`config.mk`:
```
export PLATFORM = ihp-sg13g2
export DESIGN_NAME = ccd_acq_sequencer
export DESIGN_NICKNAME = d
export VERILOG_FILES = /design/src/rtl/ccd_acq_sequencer.sv
export SDC_FILE = /design/constraint.sdc
export NUM_CORES = 1
export LEC_CHECK = 0
export ABC_AREA = 1
export BUFFER_PORTS_ARGS = -buffer_cell sg13g2_buf_2
export CAP_MARGIN = 10
export CORE_ASPECT_RATIO = 1.5
export CORE_MARGIN = 30
export CORE_UTILIZATION = 61
export DETAILED_ROUTE_END_ITERATION = 7
export MAX_ROUTING_LAYER = Metal4
export PLACE_DENSITY_LB_ADDON = 0.1
export SETUP_SLACK_MARGIN = 0.2
export SYNTH_ARGS = -nofsm -noshare
export SYNTH_HDL_FRONTEND = slang
export SYNTH_SLANG_ARGS = --single-unit
```
`constraint.sdc`:
```
create_clock -name sys_clk -period 2.6 [get_ports sys_clk]
set_clock_uncertainty 0.05 [all_clocks]
set_input_delay 0.52 -clock sys_clk [delete_from_list [all_inputs] [get_ports sys_clk]]
set_output_delay 0.52 -clock sys_clk [all_outputs]
set_load 0.01 [all_outputs]
```
`src/rtl/ccd_acq_sequencer.sv`:
```
// Acquisition sequencer for the TCD1209D driver, AD9945 AFE and ccd2axis packer.
// Define ACQ_FRAME_COUNT_EN to build the optional frame counter on frame_cnt.
module ccd_acq_sequencer #(
    parameter int                CNT_W      = 23,
    parameter int                GAIN_W     = 10,
    parameter int                ROW_W      = 11,
    parameter logic [CNT_W-1:0]  MIN_PERIOD = 23'd2000,
    parameter logic [15:0]       CFG_WAIT   = 16'd64
) (
    input  logic              sys_clk,
    input  logic              sys_rst_n,
    input  logic              start,
    input  logic              stop,
    input  logic              upd_req,
    output logic              upd_ack,
    input  logic [CNT_W-1:0]  period_in,
    input  logic [GAIN_W-1:0] gain_in,
    input  logic [ROW_W-1:0]  rows_in,
    input  logic              sh_in,
    output logic [CNT_W-1:0]  f_cnt,
    output logic [GAIN_W-1:0] VGA_Gain,
    output logic              cfg_en,
    output logic [ROW_W-1:0]  rows,
    output logic              drv_en,
    output logic              frame_start,
    output logic [ROW_W-1:0]  line_cnt,
    output logic              busy,
    output logic              err_period,
    output logic [15:0]       frame_cnt
);

    typedef enum logic [2:0] {S_IDLE, S_CFG, S_CFG_WAIT, S_RUN, S_DRAIN} state_t;

    function automatic logic [CNT_W-1:0] clamp_period(input logic [CNT_W-1:0] p);
        return (p < MIN_PERIOD) ? MIN_PERIOD : p;
    endfunction

    function automatic logic [ROW_W-1:0] clamp_rows(input logic [ROW_W-1:0] r);
        return (r == '0) ? ROW_W'(1) : r;
    endfunction

    state_t            state_q, state_d;
    logic              sh_prev_q, edge_q, edge_d;
    logic [CNT_W-1:0]  shd_period_q, shd_period_d;
    logic [GAIN_W-1:0] shd_gain_q, shd_gain_d;
    logic [ROW_W-1:0]  shd_rows_q, shd_rows_d;
    logic              pend_q, pend_d;
    logic              defer_q, defer_d;
    logic [CNT_W-1:0]  hold_period_q, hold_period_d;
    logic [GAIN_W-1:0] hold_gain_q, hold_gain_d;
    logic [ROW_W-1:0]  hold_rows_q, hold_rows_d;
    logic [CNT_W-1:0]  f_cnt_q, f_cnt_d;
    logic [GAIN_W-1:0] gain_q, gain_d;
    logic [ROW_W-1:0]  rows_q, rows_d, rows_stg_q, rows_stg_d;
    logic [ROW_W-1:0]  line_q, line_d;
    logic              fs_q, fs_d;
    logic              drv_q, drv_d;
    logic              ack_q, ack_d;
    logic              err_q, err_d;
    logic              first_q, first_d;
    logic              gain_done_q, gain_done_d;
    logic              gcfg_pend_q, gcfg_pend_d;
    logic              stop_pend_q, stop_pend_d;
    logic [15:0]       wait_q, wait_d;

    logic              in_line;
    logic              edge_act;
    logic              commit;
    logic              frame_b;
    logic              gain_chg;
    logic              ld_en;
    logic [CNT_W-1:0]  ld_period;
    logic [GAIN_W-1:0] ld_gain;
    logic [ROW_W-1:0]  ld_rows;

    assign in_line   = (state_q == S_RUN) || (state_q == S_DRAIN);
    assign edge_d    = sh_in && !sh_prev_q && in_line;
    assign edge_act  = edge_q && in_line;
    assign commit    = pend_q && ((state_q == S_IDLE) || ((state_q == S_RUN) && edge_q));
    assign frame_b   = edge_act && (first_q || (line_q == rows_q - ROW_W'(1)));
    assign gain_chg  = commit && (shd_gain_q != gain_q);
    // A request colliding with a commit is parked in the hold registers for one cycle.
    assign ld_en     = (upd_req || defer_q) && !commit;
    assign ld_period = upd_req ? period_in : hold_period_q;
    assign ld_gain   = upd_req ? gain_in   : hold_gain_q;
    assign ld_rows   = upd_req ? rows_in   : hold_rows_q;

    always_comb begin
        state_d       = state_q;
        shd_period_d  = shd_period_q;
        shd_gain_d    = shd_gain_q;
        shd_rows_d    = shd_rows_q;
        pend_d        = pend_q;
        defer_d       = upd_req && commit;
        hold_period_d = hold_period_q;
        hold_gain_d   = hold_gain_q;
        hold_rows_d   = hold_rows_q;
        f_cnt_d       = f_cnt_q;
        gain_d        = gain_q;
        rows_d        = rows_q;
        rows_stg_d    = rows_stg_q;
        line_d        = line_q;
        fs_d          = 1'b0;
        drv_d         = drv_q;
        ack_d         = 1'b0;
        err_d         = err_q;
        first_d       = first_q;
        gain_done_d   = gain_done_q;
        gcfg_pend_d   = gcfg_pend_q;
        stop_pend_d   = stop_pend_q;
        wait_d        = wait_q;
        cfg_en        = 1'b0;

        if (commit) begin
            pend_d     = 1'b0;
            f_cnt_d    = shd_period_q;
            gain_d     = shd_gain_q;
            rows_stg_d = shd_rows_q;
            if (state_q == S_IDLE) rows_d = shd_rows_q;
            if (gain_chg) gcfg_pend_d = 1'b1;
        end

        if (upd_req && commit) begin
            hold_period_d = period_in;
            hold_gain_d   = gain_in;
            hold_rows_d   = rows_in;
        end else if (ld_en) begin
            shd_period_d = clamp_period(ld_period);
            shd_gain_d   = ld_gain;
            shd_rows_d   = clamp_rows(ld_rows);
            err_d        = (ld_period < MIN_PERIOD);
            pend_d       = 1'b1;
            ack_d        = 1'b1;
        end

        // Row count only changes where a new frame begins.
        if (frame_b) begin
            line_d = '0;
            fs_d   = 1'b1;
            rows_d = commit ? shd_rows_q : rows_stg_q;
        end else if (edge_act) begin
            line_d = line_q + ROW_W'(1);
        end
        if (edge_act) first_d = 1'b0;

        case (state_q)
            S_IDLE: begin
                stop_pend_d = 1'b0;
                if (start) begin
                    first_d = 1'b1;
                    if (gcfg_pend_q || !gain_done_q || gain_chg) state_d = S_CFG;
                    else                                         state_d = S_RUN;
                end
            end
            S_CFG: begin
                cfg_en      = 1'b1;
                gcfg_pend_d = 1'b0;
                gain_done_d = 1'b1;
                wait_d      = 16'd1;
                if (stop) stop_pend_d = 1'b1;
                state_d     = S_CFG_WAIT;
            end
            S_CFG_WAIT: begin
                if (stop) stop_pend_d = 1'b1;
                // The cfg_en cycle counts toward the serial-write allowance.
                if (wait_q >= CFG_WAIT - 16'd1) begin
                    first_d = 1'b1;
                    state_d = (stop_pend_q || stop) ? S_IDLE : S_RUN;
                end else begin
                    wait_d = wait_q + 16'd1;
                end
            end
            S_RUN: begin
                if (stop && frame_b) begin
                    state_d = S_IDLE;
                end else if (gain_chg) begin
                    stop_pend_d = stop;
                    state_d     = S_CFG;
                end else if (stop) begin
                    state_d = S_DRAIN;
                end
            end
            S_DRAIN: begin
                if (frame_b) state_d = S_IDLE;
            end
            default: state_d = S_IDLE;
        endcase

        case (state_d)
            S_IDLE:         drv_d = 1'b0;
            S_RUN, S_DRAIN: drv_d = 1'b1;
            default:        drv_d = drv_q;
        endcase
    end

    always_ff @(posedge sys_clk or negedge sys_rst_n) begin
        if (!sys_rst_n) begin
            state_q      <= S_IDLE;
            sh_prev_q    <= 1'b0;
            edge_q       <= 1'b0;
            shd_period_q <= '0;
            shd_gain_q   <= '0;
            shd_rows_q   <= '0;
            pend_q       <= 1'b0;
            defer_q      <= 1'b0;
            f_cnt_q      <= MIN_PERIOD;
            gain_q       <= '0;
            rows_q       <= ROW_W'(1);
            rows_stg_q   <= ROW_W'(1);
            line_q       <= '0;
            fs_q         <= 1'b0;
            drv_q        <= 1'b0;
            ack_q        <= 1'b0;
            err_q        <= 1'b0;
            first_q      <= 1'b0;
            gain_done_q  <= 1'b0;
            gcfg_pend_q  <= 1'b0;
            stop_pend_q  <= 1'b0;
            wait_q       <= '0;
        end else begin
            state_q      <= state_d;
            sh_prev_q    <= sh_in;
            edge_q       <= edge_d;
            shd_period_q <= shd_period_d;
            shd_gain_q   <= shd_gain_d;
            shd_rows_q   <= shd_rows_d;
            pend_q       <= pend_d;
            defer_q      <= defer_d;
            f_cnt_q      <= f_cnt_d;
            gain_q       <= gain_d;
            rows_q       <= rows_d;
            rows_stg_q   <= rows_stg_d;
            line_q       <= line_d;
            fs_q         <= fs_d;
            drv_q        <= drv_d;
            ack_q        <= ack_d;
            err_q        <= err_d;
            first_q      <= first_d;
            gain_done_q  <= gain_done_d;
            gcfg_pend_q  <= gcfg_pend_d;
            stop_pend_q  <= stop_pend_d;
            wait_q       <= wait_d;
        end
    end

    // Parked request data is only read when defer_q is set, so it needs no reset.
    always_ff @(posedge sys_clk) begin
        hold_period_q <= hold_period_d;
        hold_gain_q   <= hold_gain_d;
        hold_rows_q   <= hold_rows_d;
    end

`ifdef ACQ_FRAME_COUNT_EN
    logic [15:0] fcnt_q;

    always_ff @(posedge sys_clk or negedge sys_rst_n) begin
        if (!sys_rst_n) begin
            fcnt_q <= '0;
        end else if ((state_q == S_IDLE) && start) begin
            fcnt_q <= '0;
        end else if (frame_b) begin
            fcnt_q <= fcnt_q + 16'd1;
        end
    end

    assign frame_cnt = fcnt_q;
`else
    assign frame_cnt = 16'd0;
`endif

    assign upd_ack     = ack_q;
    assign f_cnt       = f_cnt_q;
    assign VGA_Gain    = gain_q;
    assign rows        = rows_q;
    assign drv_en      = drv_q;
    assign frame_start = fs_q;
    assign line_cnt    = line_q;
    assign busy        = (state_q != S_IDLE);
    assign err_period  = err_q;

endmodule

```
==> run summary, run 1 <==
Hold Violations, Final - 0
Core ar. - 24900 sq um
Crit Path Class - flop to flop
register area - 9060 sq um
commonest non-fill, non-tap cell in the layout - dfrbpq_1
Final Util - 0.739
diodes inserted - 0
power share of the combinational group - 0.230
power per cell area - 607 nW/um^2
number of max-cap violations - 0
Max-Slew Margin vs Limit - 0.827
Hold Crit Class - flop to flop
Routed wire per std cell - 23.0 um
R2R depth - 14
drt via density - 5.48
DR iter-0 viols - 327
Synth cell types - 31
largest cells by area after synthesis - dfrbpq_1 59%, nor2_1 5.7%, a21oi_1 5.3%, nand2_1 4.7%, o21ai_1 4.4%
RSZ-0062 raised after global routing - false
Post-Syn Area - 15300 sq um
GP Congestion - 0.671
Lkg Pwr - 528 nW
Pint - 8.43 mW
leading area contributor after synthesis - dfrbpq_1
Seq/Total Area, Yosys - 0.592
Metal3 routed WL - 11.8 mm
via count - 6379
failing checks - max-fanout violations
DP Area - 16900 sq um
CP Max Fanout - 8
Die Height - 254 um
design area - 18400 sq um
H-tree levels - 5
CP Data Required Time - 2.80 ns
Tcrit/Tclk final - 0.788
initial core utilization - 0.615
clk slew on worst S/H paths - 0.03 ns
area of the multi-input gates - 5070 sq um
final number of setup-violating endpoints - 0
reg2reg end - drv_en
total power - 11.2 mW
status - complete, but fails checks
Total GRT Usage - 0.104
Metal2 wire length - 14.2 mm
Fmax achieved - 488 MHz
Post-CTS Setup Inserts - 0
Routed Metal4 length - 811 um
DIE WIDTH - 189 um
final net count - 1208
# hold bufs at CTS - 0
Row Count - 51
largest net degree at the start of global routing - 17
Yosys top cell area share - 0.592
crit path capture type - flop
die area - 48100 sq um
Root Buffer - buf_8
actual slew at the worst max-slew pin - 0.433 ns
CTS max path bufs - 3
antenna violations before repair - 0
Cells after Synth - 918
crit path to - drv_en
worst skew pair latency - 0.37 ns
pins over their fanout limit - 1
io pins - 127
FF+latch count, synth - 185
Post-CTS Resized - 0
IO buf count - 110
peak supply drop - 13.9 mV
RR Startpoint - state_q[2]
critical path arrival - 2.25 ns
DR DRC count - 0
DRT Pass-1 Iters - 4
first-pass GRT wire length - 42.2 mm
Period minus WS final - 2.05 ns
TritonCTS Sinks - 185
fillers - 1111
Post-DRT Antenna Nets - 0
P_sw - 2.74 mW
grt total ovfl - 0
vias in the first global route - 6483
Area growth, synth to finish - 20.2%
yosys warns - 1
CTS buffer count - 49
Top Layer Used - Metal4
setup TNS - 0 ns
routed wire length - 26.8 mm
clock power share - 0.241
switching part of the total - 0.245
Tap Cells - 0
Reg2Reg Setup Slack - 0.55 ns
commonest cells after routing, fill and taps aside - 185 x dfrbpq_1, 130 x inv_1, 121 x nor2_1
CP Launch Type - flop
share of cells above drive strength 1 - 0.163
Seq pwr share - 0.529
DP Wirelength - 21.0 mm
Pins Over Slew Limit - 0
synthesized area per cell - 16.7 sq um
CP Launch Point - state_q[2]
CTS tree - built
[registers in the layout, indices dropped and copies added (netlist names), 11 cells and up]
name and count:
f_cnt 23, hold_period_q 23, shd_period_q 23, wait_q 16, hold_rows_q 11, line_cnt 11
rows 11, rows_stg_q 11, shd_rows_q 11
[layout make-up]
| type | instances | area share |
|---|---|---|
| Clock buffer | 49 | 0.0817 |
| Clock inverter | 7 | 0.00207 |
| Inverter | 131 | 0.0401 |
| Multi-Input combinational cell | 545 | 0.276 |
| Sequential cell | 185 | 0.493 |
| Tie cell | 60 | 0.0237 |
| Timing Repair Buffer | 186 | 0.0842 |
[cells by family after synthesis]
logic type                count (synthesis)  synth area share
and+or+nand+nor                         311             0.164
xor gates and xnor gates                  9           0.00853
muxes                                    35            0.0415
buffers and inverters                   186            0.0760
other                                     2          0.000948
DFF                                     185             0.592
AOI/OAI and AO/OA                       190             0.117
[critical path, cell delays in order (launching register included)]
cell and delay, ns:
dfrbpq_1 0.21, nor2_1 0.11, nand2_1 0.14, nor2_1 0.16, inv_1 0.10, nand2_1 0.12, buf_1 0.22, o21ai_1 0.19
nor2b_1 0.13, nand3_1 0.04, nand3_1 0.12, nor2_1 0.12, nand3_1 0.12, nand2_1 0.06, nand2_2 0.04
[worst min-delay path by stage]
stage	endpoint	slack [ns]	start	cells after the start
final	edge_q	0.19	sh_prev_q	1
after floorplan	edge_q	0.17	sh_prev_q	1
after detailed placement	edge_q	0.19	sh_prev_q	1
after global placement	edge_q	0.18	sh_prev_q	1
after CTS	sh_prev_q	0.18	sh_in	1
after global routing	sh_prev_q	0.17	sh_in	1
[synth_stat cells]
| master | n |
|---|---|
| nand2_2 | 12 |
| and2_1 | 1 |
| nand4_1 | 7 |
| inv_1 | 123 |
| nor3_1 | 15 |
| buf_8 | 1 |
| nand2b_1 | 6 |
| nor2b_1 | 8 |
| dfrbpq_1 | 185 |
| inv_2 | 5 |
| o21ai_1 | 74 |
| inv_4 | 3 |
| nor2_1 | 121 |
| buf_2 | 5 |
| xor2_1 | 1 |
| nor3_2 | 3 |
| a22oi_1 | 20 |
| nand3_1 | 21 |
| tiehi | 1 |
| a21oi_1 | 89 |
| nand3b_1 | 2 |
| tielo | 1 |
| nor4_1 | 6 |
| mux2_1 | 35 |
| a221oi_1 | 2 |
| a21o_1 | 5 |
| and3_1 | 2 |
| nand2_1 | 99 |
| nor2_2 | 8 |
| xnor2_1 | 8 |
| buf_1 | 49 |
[per-stage QoR]
stage / hold WS [ns] / setup slack (ns) / instances
after floorplan: 0.172 / 0.841 / 976
after global placement: 0.184 / 0.559 / 1107
after detailed placement: 0.189 / 0.553 / 1107
after CTS: 0.183 / 0.558 / 1163
after global routing: 0.173 / 0.319 / 1163
final: 0.186 / 0.552 / 1163
[power groups by stage]
| stage | Combinational (mW) | Clock (mW) | Sequential, mW |
|---|---|---|---|
| 4_1_cts | 2.60 | 2.73 | 5.91 |
| 3_5_place_dp | 2.58 | 0 | 5.94 |
| 3_3_place_gp | 2.51 | 0 | 5.91 |
| 2_1_floorplan | 1.72 | 0 | 5.88 |
| 5_1_grt | 2.91 | 2.85 | 6.00 |
| 6_report | 2.57 | 2.70 | 5.90 |
[metal layers]
| metal | global-route usage | vias to the layer above |
|---|---|---|
| Metal5 | - | - |
| Metal4 | 0.00311 | 0 |
| Metal3 | 0.117 | 101 |
| Metal2 | 0.189 | 2743 |
| Metal1 | - | 3535 |
Power figures use the tool's default switching activity.
==> run 2, diff against run 1 <==
CORE_UTILIZATION = 51   (was 61)
clock period = 1.85 ns   (was 2.6 ns; I/O delays follow)
==> run summary, run 2 (same netlist as run 1, synthesis figures left out) <==
status - complete, but fails checks
failing checks - max-fanout violations, negative setup slack
final worst slack - -0.0184 ns (-0.571 ns)
initial core utilization - 0.513 (-0.103)
Max-Slew Margin vs Limit - 0.863 (+0.0360)
Core ar. - 29900 sq um (+20%)
pins over their fanout limit - 1 (unchanged)
Area growth, synth to finish - 25.0%
Tcrit/Tclk final - 1.01 (+0.222)
worst slack, placed - 0.00322 ns (-0.550 ns)
total power - 16.0 mW (+43%)
Hold Crit Class - input pin to flop
design area - 19100 sq um (+4.0%)
crit path capture type - flop
DIE WIDTH - 201 um (+6.4%)
Metal3 routed WL - 12.5 mm (+6.1%)
drt via density - 5.34 (-2.6%)
DR iter-0 viols - 213 (-35%)
CTS max path bufs - 3 (unchanged)
largest net degree at the start of global routing - 17 (unchanged)
Lkg Pwr - 798 nW (+51%)
Post-DRT Antenna Nets - 0 (unchanged)
antenna violations before repair - 0 (unchanged)
Root Buffer - buf_8
final net count - 1256 (+4.0%)
CP Launch Type - flop
post-route insts no fill - 1211 (+4.1%)
Period minus WS final - 1.87 ns (-0.179 ns)
area of the multi-input gates - 5190 sq um (+2.3%)
CTS buffer count - 49 (unchanged)
via count - 6470 (+1.4%)
Crit Path Class - flop to flop
CP Data Required Time - 2.04 ns (-0.76 ns)
H-tree levels - 5 (unchanged)
CP Max Fanout - 3 (-5)
Metal2 wire length - 14.6 mm (+3.0%)
io pins - 127 (unchanged)
power per cell area - 833 nW/um^2 (+37%)
hold slack final - 0.0517 ns (-0.135 ns)
vias in the first global route - 6853 (+5.7%)
DRT Pass-1 Iters - 4 (unchanged)
number of max-cap violations - 0 (unchanged)
routed wire length - 27.8 mm (+3.8%)
CTS tree - built
Total GRT Usage - 0.0948 (-0.00964)
clk slew on worst S/H paths - 0.03 ns (about the same)
Pins Over Slew Limit - 0 (unchanged)
DP Wirelength - 21.6 mm (+2.9%)
Tap Cells - 0 (unchanged)
final number of setup-violating endpoints - 1 (+1)
Routed wire per std cell - 22.9 um (-0.35%)
register area - 9070 sq um (about the same)
Row Count - 56 (+9.8%)
Final Util - 0.641 (-0.0984)
share of cells above drive strength 1 - 0.206 (+0.0422)
Fmax achieved - 535 MHz (+9.6%)
fillers - 1507 (+36%)
Hold Violations, Final - 0 (unchanged)
DR DRC count - 0 (unchanged)
die area - 54800 sq um (+14%)
first-pass GRT wire length - 43.0 mm (+1.8%)
# hold bufs at CTS - 0 (unchanged)
TritonCTS Sinks - 185 (unchanged)
grt total ovfl - 0 (unchanged)
diodes inserted - 0 (unchanged)
RSZ-0062 raised after global routing - true
actual slew at the worst max-slew pin - 0.342 ns (-0.0904 ns)
placed cells - 1133 (+2.3%)
DP Area - 17100 sq um (+1.5%)
Die Height - 272 um (+7.2%)
commonest non-fill, non-tap cell in the layout - dfrbpq_1
critical path arrival - 2.06 ns (-0.19 ns)
Routed Metal4 length - 674 um (-17%)
peak supply drop - 14.8 mV (+6.2%)
setup TNS - -0.0184 ns (-0.0184 ns)
worst skew pair latency - 0.37 ns (about the same)
IO buf count - 110 (unchanged)
GP Congestion - 0.642 (-4.3%)
commonest cells after routing, fill and taps aside - 182 x dfrbpq_1, 126 x inv_1, 125 x buf_2
-- run 2: changes by cell type in the layout (fill, tap and decap cells not counted), moves of 7 or more --
cell,previous run,this run
buf_1,76,95
buf_2,110,125
buf_8,33,43
nor2_1,121,114
nor2_2,8,15
nor3_1,15,6
nor3_2,3,12
-- run 2: worst max-delay path: stages, from the launching register on --
cell and delay (ns):
dfrbpq_2 0.19, buf_2 0.08, inv_2 0.03, nand3_1 0.13
buf_1 0.10, nand3_1 0.04, nand3_1 0.11, nor2_2 0.08
nand2_1 0.06, nor2_2 0.07, nand2_2 0.05, nor2_2 0.06
nand3_1 0.15, nand2_2 0.08, nand3_1 0.14, buf_1 0.10
o21ai_1 0.12, nand2_1 0.08, o21ai_1 0.04
-- run 2: layer usage --
layer,vias to the layer above,track usage,part of all wire
Metal1,3633,-,-
Metal2,2755,0.168,0.53
Metal3,82,0.111,0.45
Metal4,0,0.000486,0.024
Metal5,-,-,0
-- run 2: area by class of cell --
type	count	share of cell area
sequential	185	0.474
multi-input combinational	545	0.271
timing repair buffer	234	0.112
clock buffer	49	0.0786
inverter	131	0.0397
tie	60	0.0227
clock inverter	7	0.00199
-- run 2: path summary, 6_finish.rpt --
| path | start | endpoint | slack (ns) | cells after the start |
|---|---|---|---|---|
| worst min-delay path | sh_in | sh_prev_q | 0.05 | 1 |
| min in group asynchronous | sys_rst_n | VGA_Gain[7] | 0.22 | 1 |
| worst min register to register | sh_prev_q | edge_q | 0.20 | 1 |
| worst max-delay path | rows[2] | stop_pend_q | -0.02 | 18 |
| worst max register to register | rows[2] | stop_pend_q | -0.02 | 18 |
| max in group asynchronous | sys_rst_n | state_q[1] | 0.87 | 4 |
-- run 2: power by group --
part           switching [mW]  internal, mW
logic                    2.11          1.75
clock network            1.25          2.58
registers               0.541          7.73
total                    3.89          12.1
-- run 2: what timing repair did --
action | CTS | global route
setup endpoints to repair | 51 | 134
pin swaps | 9 | 9
resized for setup | 22 | 36
setup buffers | 13 | 9
